## src/rtl/div_pkg.sv

```systemverilog
// Shared definitions for the multi-cycle divider and the EX stage that drives it.
package div_pkg;

    localparam int DIV_DATA_W = 32;

    // Divider control FSM encodings.
    typedef enum logic [1:0] {
        DivFree   = 2'b00,
        DivByZero = 2'b01,
        DivOn     = 2'b10,
        DivEnd    = 2'b11
    } div_state_e;

    // Levels of ready_o.
    localparam logic DivResultReady    = 1'b1;
    localparam logic DivResultNotReady = 1'b0;

    // Levels of start_i.
    localparam logic DivStart = 1'b1;
    localparam logic DivStop  = 1'b0;

    // ALU op codes EX decodes to raise start_i and choose signed_div_i.
    localparam logic [7:0] EXE_DIV_OP  = 8'b0001_1010;
    localparam logic [7:0] EXE_DIVU_OP = 8'b0001_1011;

endpackage : div_pkg

```

## src/rtl/div.sv

```systemverilog
// Restoring shift-subtract 32-bit divider, one quotient bit per clock.
// Handshake: EX holds start_i high until it sees ready_o; result_o is valid
// while ready_o is high; dropping start_i in END releases the divider back to
// FREE and clears the result. annul_i aborts a division in progress.
module div
    import div_pkg::*;
#(
    parameter int DATA_W = DIV_DATA_W
) (
    input  logic                clk,
    input  logic                rst,
    input  logic                signed_div_i,
    input  logic [DATA_W-1:0]   opdata1_i,
    input  logic [DATA_W-1:0]   opdata2_i,
    input  logic                start_i,
    input  logic                annul_i,
    output logic [2*DATA_W-1:0] result_o,
    output logic                ready_o
);

    localparam int CNT_W  = $clog2(DATA_W) + 1;
    localparam int WORK_W = 2 * DATA_W + 1;

    div_state_e          state_q, state_d;
    logic [CNT_W-1:0]    cnt_q, cnt_d;
    logic [WORK_W-1:0]   work_q, work_d;
    logic [DATA_W-1:0]   divisor_q, divisor_d;
    logic                dvd_neg_q, dvd_neg_d;
    logic                quo_neg_q, quo_neg_d;
    logic [2*DATA_W-1:0] result_q, result_d;
    logic                ready_q, ready_d;

    // Trial subtraction; bit DATA_W set means the divisor did not fit.
    logic [DATA_W:0]     diff;
    logic [DATA_W-1:0]   dvd_mag;
    logic [DATA_W-1:0]   dsr_mag;
    logic [DATA_W-1:0]   quo_mag;
    logic [DATA_W-1:0]   rem_mag;

    assign diff    = {1'b0, work_q[2*DATA_W-1:DATA_W]} - {1'b0, divisor_q};
    assign dvd_mag = (signed_div_i && opdata1_i[DATA_W-1]) ? -opdata1_i : opdata1_i;
    assign dsr_mag = (signed_div_i && opdata2_i[DATA_W-1]) ? -opdata2_i : opdata2_i;
    assign quo_mag = work_q[DATA_W-1:0];
    assign rem_mag = work_q[WORK_W-1:DATA_W+1];

    // State and datapath registers, cleared asynchronously.
    always_ff @(posedge clk or negedge rst) begin
        if (!rst) begin
            state_q   <= DivFree;
            cnt_q     <= '0;
            work_q    <= '0;
            divisor_q <= '0;
            dvd_neg_q <= 1'b0;
            quo_neg_q <= 1'b0;
            result_q  <= '0;
            ready_q   <= DivResultNotReady;
        end else begin
            state_q   <= state_d;
            cnt_q     <= cnt_d;
            work_q    <= work_d;
            divisor_q <= divisor_d;
            dvd_neg_q <= dvd_neg_d;
            quo_neg_q <= quo_neg_d;
            result_q  <= result_d;
            ready_q   <= ready_d;
        end
    end

    // Next-state and datapath update for the divider FSM.
    always_comb begin
        state_d   = state_q;
        cnt_d     = cnt_q;
        work_d    = work_q;
        divisor_d = divisor_q;
        dvd_neg_d = dvd_neg_q;
        quo_neg_d = quo_neg_q;
        result_d  = result_q;
        ready_d   = ready_q;

        unique case (state_q)
            DivFree: begin
                if (start_i == DivStart && !annul_i) begin
                    if (opdata2_i == '0) begin
                        state_d = DivByZero;
                    end else begin
                        state_d   = DivOn;
                        cnt_d     = '0;
                        dvd_neg_d = signed_div_i & opdata1_i[DATA_W-1];
                        quo_neg_d = signed_div_i & (opdata1_i[DATA_W-1] ^ opdata2_i[DATA_W-1]);
                        divisor_d = dsr_mag;
                        // Guard bit + zero upper half + |dividend|, pre-shifted by one.
                        work_d    = {{DATA_W{1'b0}}, dvd_mag, 1'b0};
                    end
                end
            end

            DivByZero: begin
                work_d   = '0;
                result_d = '0;
                ready_d  = DivResultReady;
                state_d  = DivEnd;
            end

            DivOn: begin
                if (annul_i) begin
                    state_d = DivFree;
                end else if (cnt_q != CNT_W'(DATA_W)) begin
                    if (diff[DATA_W]) begin
                        work_d = {work_q[WORK_W-2:0], 1'b0};
                    end else begin
                        work_d = {diff[DATA_W-1:0], work_q[DATA_W-1:0], 1'b1};
                    end
                    cnt_d = cnt_q + 1'b1;
                end else begin
                    // Remainder takes the sign of the dividend.
                    result_d = {dvd_neg_q ? -rem_mag : rem_mag,
                                quo_neg_q ? -quo_mag : quo_mag};
                    ready_d  = DivResultReady;
                    state_d  = DivEnd;
                end
            end

            DivEnd: begin
                // A start_i still high here is the old request, not a new one.
                if (start_i == DivStop) begin
                    result_d = '0;
                    ready_d  = DivResultNotReady;
                    state_d  = DivFree;
                end
            end

            default: begin
                state_d = DivFree;
            end
        endcase
    end

    assign result_o = result_q;
    assign ready_o  = ready_q;

endmodule : div
```

## config.mk

```make
export PLATFORM = asap7
export DESIGN_NAME = div
export DESIGN_NICKNAME = d
export VERILOG_FILES = /design/src/rtl/div_pkg.sv /design/src/rtl/div.sv
export SDC_FILE = /design/constraint.sdc
export NUM_CORES = 1
export LEC_CHECK = 0
export CORE_MARGIN = 0.75
export CORE_UTILIZATION = 40
export CORNER = BC
export DETAILED_ROUTE_END_ITERATION = 8
export DONT_BUFFER_PORTS = 1
export GPL_TIMING_DRIVEN = 0
export REMOVE_ABC_BUFFERS = 1
export SLEW_MARGIN = 20
export SYNTH_ARGS = -nofsm -noshare
export SYNTH_HDL_FRONTEND = slang
export SYNTH_SLANG_ARGS = --single-unit
```

## constraint.sdc

```tcl
# times in ps, capacitances in fF
create_clock -name clk -period 380 [get_ports clk]
set_clock_uncertainty 10 [all_clocks]
set_input_delay 38 -clock clk [delete_from_list [all_inputs] [get_ports clk]]
set_output_delay 38 -clock clk [all_outputs]
set_load 2 [all_outputs]
```

==> results.sh, run 1 <==
export IMPL_status="finished clean"
export IMPL_worstSetupPathType="reg -> reg"
export IMPL_critPathSlowestCell="DFFASRHQNx1"
export IMPL_cp_slowest_stage_delay_ps=69
export IMPL_clk_path_buf_depth=2
export IMPL_drt_pass1_iter_count=4
export IMPL_powerDensity_mw_per_mm2=12480
export IMPL_async_flop_share_pct=100.0
export IMPL_gp_congestion=0.5677
export IMPL_setup_tns_ps=0
export IMPL_fillers=2581
export IMPL_synthCells=1458
export IMPL_die_x_um=23.87
export IMPL_cp_cell_sequence="INVx1 > OA211x2 > OA21x2 > AO211x2 > AOI221x1 > OAI21x1 > BUFx10 > BUFx12 > BUFx12 > AND2x2 > XNOR2x2 > AO31x2"
export IMPL_cts_made_buffers=17
export IMPL_crit_buf_inv=4
export IMPL_drive_gt1_share_pct=39.14
export IMPL_p_leak_nw=133.8
export IMPL_period_share_pct=98.25
export IMPL_grt_use_total_pct=10.16
export IMPL_slew_headroom_pct=27.94
export IMPL_max_freq_ghz=2.678
export IMPL_placementRows=82
export IMPL_cp_top_family="compound AO/OA/AOI/OAI gates"
export IMPL_synth_cell_area_um2=200.2
export IMPL_drv_cap=0
export IMPL_start_util_pct=40.44
export IMPL_fin_ws_ps=6.644
export IMPL_irDropWorstVdd_mv=3.940
export IMPL_critPathMaxFanout=16
export IMPL_layout_nets=1761
export IMPL_via_per_inst=7.931
export IMPL_critPathArrivalTime_ps=410
export IMPL_hpwlAfterDp_mm=3.345
export IMPL_critPathCaptureType="flop"
export IMPL_synth_cell_types=48
export IMPL_tightest_slew_ps=230.6
export IMPL_die_area_um2=569.7
export IMPL_crit_top_cell="BUFx12"
export IMPL_syn2layout_area_growth_pct=12.69
export IMPL_yosysSeqAreaShare_pct=32.58
export IMPL_wirelength_mm=4.730
export IMPL_cts_htree_levels=4
export IMPL_fin_crit_ps=373.4
export IMPL_grt_pass1_vias=13380
export IMPL_cts_clk_slew_worst_paths_ps=11
export IMPL_io_pins=134
export IMPL_cts_root_buf="BUFx8"
export IMPL_hold_path_class="in -> async"
export IMPL_slew_violations=0
export IMPL_ys_flop_type="DFFASRHQNx1"
export IMPL_die_y_um=23.87
export IMPL_port_buffer_count=0
export IMPL_yosysWarnings=1
export IMPL_core_area_um2=495.0
export IMPL_crit_required_ps=417
export IMPL_detail_route_iter0_violations=359
export IMPL_clk_latency_ps=69
export IMPL_whs_ps=1.158
export IMPL_grt_pass1_wl_mm=7.172
export IMPL_pre_cts_ws_ps=-42.49
export IMPL_via_count=14820
export IMPL_wire_per_inst_um=2.532
export IMPL_antenna_cells=0
export IMPL_route_detailed_drc=0
export IMPL_ys_ff_latch=172
export IMPL_cts_tree="built"
export IMPL_cts_sinks=172
export IMPL_hold_violations=0
export IMPL_cp_start_kind="flop"
export IMPL_syn_area_per_cell_um2=0.1373
export IMPL_ant_nets=0
export IMPL_report_final_setup_viol=0
export IMPL_grt_max_degree=173
export IMPL_overflow=0
## cells in the mapped netlist, types with 3 or more instances
| cell type | instances | area (µm²) |
|---|---|---|
| OR4x1 | 19 | 1.939 |
| AOI21x1 | 41 | 4.782 |
| AND4x1 | 22 | 2.245 |
| OR2x2 | 32 | 2.799 |
| AO21x1 | 123 | 10.76 |
| AND5x1 | 7 | 0.8165 |
| MAJx2 | 12 | 1.575 |
| OR3x1 | 44 | 3.849 |
| AND3x1 | 61 | 5.336 |
| BUFx3 | 5 | 0.4374 |
| DFFASRHQNx1 | 172 | 65.20 |
| XOR2x2 | 29 | 4.651 |
| NAND3x1 | 7 | 1.123 |
| AO211x2 | 3 | 0.6998 |
| OA31x2 | 4 | 0.8748 |
| AO221x1 | 11 | 1.604 |
| XNOR2x2 | 149 | 23.90 |
| AO22x1 | 13 | 1.706 |
| OR5x1 | 5 | 0.5832 |
| INVx1 | 140 | 6.124 |
| OAI22x1 | 61 | 8.894 |
| OA211x2 | 30 | 3.499 |
| NAND2x1 | 66 | 5.774 |
| AO32x1 | 25 | 2.916 |
| AO31x2 | 6 | 1.400 |
| AOI221x1 | 3 | 0.6124 |
| OA21x2 | 87 | 8.879 |
| OAI21x1 | 18 | 2.100 |
| BUFx2 | 93 | 6.780 |
| AOI211x1 | 4 | 0.6998 |
| OA222x2 | 25 | 4.374 |
| NOR2x1 | 25 | 2.187 |
| AND2x2 | 99 | 8.661 |
## power breakdown
group	internal, W	switching, W
logic	0.000668	0.000510
registers	0.000668	0.000180
clock network	0.000472	0.000318
total	0.00181	0.00101
## cell usage in the layout, fill, tap and decap left out, types with 22 or more instances in the layout
cell type    netlist  layout
AO32x1            25      25
OR3x1             44      43
OR2x2             32      32
DFFASRHQNx1      172     172
OAI22x1           61      61
INVx1            140     139
AOI21x1           41      41
AND2x2            99      98
XOR2x2            29      29
BUFx2             93     127
AO21x1           123     123
NAND2x1           66      64
AND3x1            61      61
XNOR2x2          149     149
OA21x2            87      87
BUFx16f            0      22
NOR2x1            25      24
AND4x1            22      22
TIEHIx1            1     172
OA222x2           25      25
OA211x2           30      30
## worst register-to-register path: cells and delay by family (launching register included)
kind / cells / stage delay (ps)
AO/OA/AOI/OAI: 6 / 119
buffers and inverters: 4 / 106
flip-flops: 1 / 69
AND/OR/NAND/NOR: 1 / 26
XOR/XNOR: 1 / 21
## stage by stage
stage | cell area [µm²] | utilization, % | cells | power, W
after floorplan | 199.8 | - | 1527 | 0.001831
after global placement | 204.6 | 41.33 | 1691 | 0.001952
after detailed placement | 207.9 | 42.01 | 1704 | 0.001965
after CTS | 224.2 | 45.30 | 1857 | 0.002814
after global routing | 225.6 | 45.57 | 1868 | 0.002903
final | 225.6 | 45.57 | 1868 | 0.002816
## state kept, by name, indices dropped and copies added (netlist names)
signal and cells:
work_q 65, cnt_q 6, quo_neg_q 1, result_o 64, ready_o 1, dvd_neg_q 1
state_q 2, divisor_q 32
## cell families after synthesis
group	count (synthesis)	share of synthesized area, %
compound gates	459	27.27
simple gates	393	18.01
buf+inv	242	6.978
xor+xnor	178	14.26
flops	172	32.58
fa+ha+maj	13	0.8887
other cells	1	0.02185
## routing by layer
metal	GRT usage [%]	wire [µm]	vias to the layer above
M1	-	-	5426
M2	23.83	1852	8487
M3	20.72	2367	766
M4	2.531	365	133
M5	2.431	139	2
M6	0	0	2
M7	0.1091	6	-
## worst paths after layout
| kind | cells past startpoint | startpoint | to | slack (ps) |
|---|---|---|---|---|
| setup / recovery | 12 | work_q[52]$_DFFE_PN0P_ | work_q[36]$_DFFE_PN0P_ | 7 |
| hold / removal | 4 | rst | result_o[37]$_DFFE_PN0P_ | 1 |
| setup reg to reg | 12 | work_q[52]$_DFFE_PN0P_ | work_q[36]$_DFFE_PN0P_ | 7 |
| hold reg to reg | 1 | result_o[35]$_DFFE_PN0P_ | result_o[35]$_DFFE_PN0P_ | 28 |
| max in group asynchronous | 5 | rst | work_q[28]$_DFFE_PN0P_ | 246 |
| min in group clk | 4 | opdata2_i[30] | divisor_q[30]$_DFFE_PN0P_ | 2 |
## cell type report
| class | instances | area, µm² | area share, % |
|---|---|---|---|
| multi-input combinational | 1043 | 121.2 | 53.73 |
| sequential | 172 | 65.20 | 28.91 |
| timing repair buffer | 145 | 13.52 | 5.992 |
| tie | 172 | 7.523 | 3.335 |
| inverter | 140 | 6.138 | 2.721 |
| clock buffer | 22 | 6.036 | 2.676 |
| tap | 164 | 4.782 | 2.120 |
| clock inverter | 10 | 1.166 | 0.5171 |
## repair_timing
action / 4_1_cts / 5_1_grt
hold buffers: 120 / 6
setup buffers: 1 / 3
endpoints found under the hold margin: 240 / 29
setup endpoints to repair: 57 / 7
gates cloned: 0 / 0
pin swaps: 1 / 1
Note: power is estimated with default switching activity, not from simulation.
==> run 2: changes to the inputs <==
CORE_UTILIZATION = 30   (was 40)
CTS_CLUSTER_DIAMETER = 5   (was default)
==> run 2 against run 1 <==
Effect of this change: sequential cell count unchanged; largest cell class unchanged; via count up 0.18%; register-to-register slack better by 7 ps; largest power group unchanged; clock-buffer cell count down 3; setup slack better by 0.59 ps; wire length up 4.5%; clock power up 2%; first-iteration DRC count down 14%; power up 0.31%.
==> results.sh, run 2 (synthesis results as in run 1) <==
export IMPL_critPathSlowestCell="OA21x2"
export IMPL_combPwrFrac_pct=41.6
export IMPL_cts_htree_levels=4
export IMPL_grt_use_total_pct=8.025
export IMPL_wire_per_inst_um=2.535
export IMPL_grt_max_degree=151
export IMPL_ff_latch_area_um2=65.20
export IMPL_multi_input_area_um2=121.2
export IMPL_finalPower_w=0.002825
export IMPL_crit_required_ps=413
export IMPL_status="finished clean"
export IMPL_core_area_um2=662.1
export IMPL_placementRows=95
export IMPL_fin_crit_ps=372.8
export IMPL_cp_top_family="simple AND/OR/NAND/NOR gates"
export IMPL_syn2layout_area_growth_pct=14.53
export IMPL_p_clk_share_pct=28.4
export IMPL_tightest_slew_ps=235.3
export IMPL_detail_route_iter0_violations=310
export IMPL_fin_ws_ps=7.235
export IMPL_ant_nets=0
export IMPL_slew_violations=0
export IMPL_cts_tree="built"
export IMPL_port_buffer_count=0
export IMPL_final_cells=1950
export IMPL_placedCellCount=1778
export IMPL_cts_clk_slew_worst_paths_ps=13
export IMPL_die_area_um2=746.9
export IMPL_cts_sinks=172
export IMPL_grt_pass1_vias=13160
export IMPL_hold_path_class="in -> reg"
export IMPL_layout_nets=1769
export IMPL_swShare_pct=36.52
export IMPL_grt_setup_unrepaired="no"
export IMPL_drv_cap=0
export IMPL_drt_pass1_iter_count=4
export IMPL_start_util_pct=30.23
export IMPL_crit_buf_inv=2
export IMPL_io_pins=134
export IMPL_overflow=0
export IMPL_wirelength_mm=4.944
export IMPL_cp_slowest_stage_delay_ps=46
export IMPL_power_internal_w=0.001793
export IMPL_worstSetupPathType="in -> reg"
export IMPL_via_per_inst=7.612
export IMPL_p_leak_nw=134.1
export IMPL_cts_made_buffers=17
export IMPL_wl_m4_um=538
export IMPL_period_share_pct=98.10
export IMPL_wl_m2_mm=1.910
export IMPL_largest_reg_flops=65
export IMPL_cp_start_kind="input port"
export IMPL_cp_cell_sequence="OR5x2 > OR4x2 > OR4x1 > OA211x2 > OA21x2 > NOR2x2 > BUFx16f > BUFx16f > AO221x1 > OA21x2"
export IMPL_critPathArrivalTime_ps=406
export IMPL_powerDensity_mw_per_mm2=12320
export IMPL_gp_congestion=0.5861
export IMPL_hpwlAfterDp_mm=3.599
export IMPL_cts_root_buf="BUFx8"
export IMPL_antenna_cells=0
export IMPL_switching_power_w=0.001032
export IMPL_clk_path_buf_depth=2
export IMPL_critPathMaxFanout=31
export IMPL_max_freq_ghz=2.683
export IMPL_die_y_um=27.33
export IMPL_clk_latency_ps=66
export IMPL_top_register="work_q"
export IMPL_fillers=3139
export IMPL_sequentialPowerShare_pct=30.0
export IMPL_slew_headroom_pct=26.46
export IMPL_irDropWorstVdd_mv=6.289
export IMPL_critPathCaptureType="flop"
export IMPL_via_count=14840
export IMPL_final_cell_mix="DFFASRHQNx1 (172), TIEHIx1 (172), XNOR2x2 (149)"
export IMPL_route_detailed_drc=0
export IMPL_drive_gt1_share_pct=39.31
export IMPL_wl_m3_mm=2.397
export IMPL_grt_pass1_wl_mm=7.392
export IMPL_die_x_um=27.33
export IMPL_hold_violations=0
export IMPL_pre_cts_ws_ps=-41.89
export IMPL_report_final_setup_viol=0
[run 2: final timing paths]
| check | to | slack (ps) | from | cells after the start |
|---|---|---|---|---|
| worst max register to register | result_o[54]$_DFFE_PN0P_ | 13 | state_q[1]$_DFFE_PN0P_ | 5 |
| worst max-delay path | work_q[29]$_DFFE_PN0P_ | 7 | opdata2_i[4] | 10 |
| max in group asynchronous | result_o[54]$_DFFE_PN0P_ | 219 | rst | 7 |
| min in group asynchronous | work_q[14]$_DFFE_PN0P_ | 10 | rst | 5 |
| worst min-delay path | work_q[24]$_DFFE_PN0P_ | 3 | opdata1_i[23] | 3 |
| worst min register to register | result_o[35]$_DFFE_PN0P_ | 29 | result_o[35]$_DFFE_PN0P_ | 1 |
[run 2: through the flow]
stage / hold slack [ps] / area [µm²] / TNS, ps / util, %
finish: 2.627 / 229.2 / 0 / 34.62
global route: 0.04287 / 229.2 / 0 / 34.62
CTS: 0.1286 / 227.7 / 0 / 34.38
detailed placement: 18.95 / 209.9 / -815.1 / 31.71
global placement: 18.97 / 206.7 / -20873 / 31.22
floorplan: 11.10 / 199.8 / -8300 / -
[run 2: layout make-up]
type | count | share of cell area, %
clock inverters | 13 | 1.170
multi-input cells | 1044 | 52.88
inverters | 140 | 2.678
clock buffers | 19 | 2.468
flip-flops and latches | 172 | 28.44
tie cells | 172 | 3.282
well taps | 238 | 3.027
repair buffers | 152 | 6.055
[run 2: layer usage]
| metal | global-route usage (%) | part of all wire [%] |
|---|---|---|
| M5 | 1.699 | 1.9 |
| M6 | 0 | 0.061 |
| M7 | 0 | 0 |
| M3 | 15.99 | 48 |
| M2 | 18.74 | 39 |
| M4 | 2.736 | 11 |
[run 2: what timing repair did]
item | CTS | global route
setup buffers | 0 | 6
setup endpoints to repair | 49 | 17
pin swaps | 1 | 1
cloned | 1 | 0
endpoints found under the hold margin | 248 | 28
hold buffers | 126 | 5
[run 2: worst min-delay path, delay by kind of cell]
family | cells | cell delay (ps)
AO/OA/AOI/OAI | 2 | 37
XOR/XNOR | 1 | 16
[run 2: power groups by stage]
stage / sequential (W) / clock [W] / combinational (W)
3_5_place_dp: 0.000860 / 0 / 0.00110
6_report: 0.000847 / 0.000803 / 0.00117
4_1_cts: 0.000849 / 0.000813 / 0.00116
5_1_grt: 0.000858 / 0.000836 / 0.00122
2_1_floorplan: 0.000826 / 0 / 0.00101
3_3_place_gp: 0.000857 / 0 / 0.00109
==> run 3: changes to the inputs <==
CELL_PAD_IN_SITES_DETAIL_PLACEMENT = 1   (was default)
CELL_PAD_IN_SITES_GLOBAL_PLACEMENT = 1   (was default)
PLACE_DENSITY_LB_ADDON = 0.1   (was default)
==> run 3 against run 2 <==
Effect of this change: die area stayed put; wire length is 14% higher; global-route usage is 1.2 points higher; fmax is 1.7% higher; via count is 1.7% higher; non-clock buffer count is 4 higher; setup slack better by 6.4 ps; critical endpoint is now work_q[1]$_DFFE_PN0P_; highest routed layer is now M7.
==> results.sh, run 3 (synthesis results as in run 1) <==
export IMPL_status="finished clean"
export IMPL_power_internal_w=0.001810
export IMPL_cts_made_buffers=17
export IMPL_largest_reg_flops=65
export IMPL_slew_headroom_pct=28.45
export IMPL_via_count=15090
export IMPL_cp_cell_sequence="OR5x2 > OR4x2 > OR4x1 > OA211x2 > OA21x2 > NOR2x2 > BUFx16f > BUFx16f > AO221x1 > BUFx2 > OA21x2"
export IMPL_start_util_pct=30.23
export IMPL_antenna_cells=0
export IMPL_fin_ws_ps=13.59
export IMPL_layout_nets=1773
export IMPL_wl_m4_um=336
export IMPL_wire_per_inst_um=2.890
export IMPL_cts_tree="built"
export IMPL_critPathSlowestCell="OR5x2"
export IMPL_sequentialPowerShare_pct=30.0
export IMPL_grt_setup_unrepaired="no"
export IMPL_die_x_um=27.33
export IMPL_route_detailed_drc=0
export IMPL_period_share_pct=96.42
export IMPL_final_cell_mix="DFFASRHQNx1 (172), TIEHIx1 (172), XNOR2x2 (149)"
export IMPL_ant_nets=0
export IMPL_cts_clk_slew_worst_paths_ps=12
export IMPL_cp_start_kind="input port"
export IMPL_irDropWorstVdd_mv=5.306
export IMPL_clk_latency_ps=63
export IMPL_swShare_pct=36.26
export IMPL_critPathMaxFanout=31
export IMPL_die_area_um2=746.9
export IMPL_wirelength_mm=5.645
export IMPL_cts_htree_levels=4
export IMPL_wl_m3_mm=2.635
export IMPL_syn2layout_area_growth_pct=14.59
export IMPL_drt_pass1_iter_count=4
export IMPL_hold_violations=0
export IMPL_r2r_slack_ps=19
export IMPL_hold_path_class="in -> async"
export IMPL_core_area_um2=662.1
export IMPL_grt_pass1_vias=13690
export IMPL_cp_top_family="simple AND/OR/NAND/NOR gates"
export IMPL_grt_max_degree=170
export IMPL_port_buffer_count=0
export IMPL_io_pins=134
export IMPL_switching_power_w=0.001030
export IMPL_critPathCaptureType="flop"
export IMPL_overflow=0
export IMPL_grt_use_total_pct=9.196
export IMPL_gp_congestion=0.5651
export IMPL_grt_pass1_wl_mm=8.310
export IMPL_fin_crit_ps=366.4
export IMPL_final_util_pct=34.64
export IMPL_pre_cts_ws_ps=-44.59
export IMPL_max_freq_ghz=2.729
export IMPL_tightest_slew_ps=228.9
export IMPL_combPwrFrac_pct=42.3
export IMPL_p_leak_nw=135.5
export IMPL_powerDensity_mw_per_mm2=12380
export IMPL_die_y_um=27.33
export IMPL_crit_buf_inv=3
export IMPL_drv_cap=0
export IMPL_p_clk_share_pct=27.8
export IMPL_finalPower_w=0.002840
export IMPL_cp_slowest_stage_delay_ps=43
export IMPL_drive_gt1_share_pct=39.42
export IMPL_critPathArrivalTime_ps=400
export IMPL_whs_ps=4.163
export IMPL_worstSetupPathType="in -> reg"
export IMPL_cts_root_buf="BUFx8"
export IMPL_placementRows=95
export IMPL_detail_route_iter0_violations=375
export IMPL_wl_m2_mm=2.566
export IMPL_cts_sinks=172
export IMPL_via_per_inst=7.726
export IMPL_top_register="work_q"
export IMPL_crit_required_ps=413
export IMPL_setup_tns_ps=0
export IMPL_slew_violations=0
export IMPL_hpwlAfterDp_mm=4.043
export IMPL_clk_path_buf_depth=2
export IMPL_report_final_setup_viol=0
run 3: cell types whose count changed in the layout (fill, tap and decap cells not counted):
cell and delta:
BUFx3 -3, BUFx12 +2, BUFx2 +3, INVx5 -1, INVx3 +2, BUFx10 +4
CKINVDCx5p33 -1, BUFx6f -1, CKINVDCx8 -1, BUFx16f +1, CKINVDCx6p67 -2
run 3: worst reg2reg max path, delay by kind of cell, from the launching register on:
kind	cells	stage delay [ps]
AO/OA/AOI/OAI	5	110
buffers and inverters	3	72
flip-flops	1	46
adder cells (fa/ha/maj)	2	47
AND/OR/NAND/NOR	3	60
run 3: power groups by stage:
stage | sequential (W) | combinational (W) | clock [W]
global route | 0.000863 | 0.00125 | 0.000830
finish | 0.000851 | 0.00120 | 0.000789
floorplan | 0.000826 | 0.00101 | 0
CTS | 0.000855 | 0.00120 | 0.000808
detailed placement | 0.000866 | 0.00113 | 0
global placement | 0.000866 | 0.00112 | 0
run 3: path summary, 6_finish.rpt:
check	start	end	cells past startpoint
min in group clk	opdata1_i[29]	work_q[32]$_DFFE_PN0P_	4
hold reg to reg	result_o[4]$_DFFE_PN0P_	result_o[4]$_DFFE_PN0P_	1
setup reg to reg	divisor_q[0]$_DFFE_PN0P_	work_q[41]$_DFFE_PN0P_	13
setup / recovery	opdata2_i[4]	work_q[1]$_DFFE_PN0P_	11
hold / removal	rst	divisor_q[3]$_DFFE_PN0P_	4
max in group asynchronous	rst	result_o[52]$_DFFE_PN0P_	6
run 3: what timing repair did:
item,CTS,global route
hold endpoints to repair,241,12
gates cloned,1,0
hold buffers,131,2
pin swaps,2,1
setup buffers,1,3
endpoints found under the setup margin,38,15
run 3: metal layers:
layer  track usage [%]  vias to the layer above  share of wire, %
M2               23.23                     8910                45
M7                   0                        -             0.053
M3               17.87                      639                47
M6                   0                        2                 0
M5               1.737                        2               1.8
M4               2.031                       86               6.0
M1                   -                     5450                 -
run 3: per-stage QoR:
stage          cells  area, µm²
2_1_floorplan   1527      199.8
3_3_place_gp    1765      206.7
3_5_place_dp    1782      211.0
4_1_cts         1946      228.2
5_1_grt         1953      229.4
6_report        1953      229.4
run 3: layout make-up:
| cell class | instances | area [µm²] |
|---|---|---|
| clock buffers | 21 | 5.963 |
| clock inverters | 10 | 1.385 |
| fillers | 3781 | 432.7 |
| inverters | 140 | 6.138 |
| multi-input cells | 1044 | 121.2 |
| flip-flops and latches | 172 | 65.20 |
| well taps | 238 | 6.940 |
| tie cells | 172 | 7.523 |
| repair buffers | 156 | 14.99 |
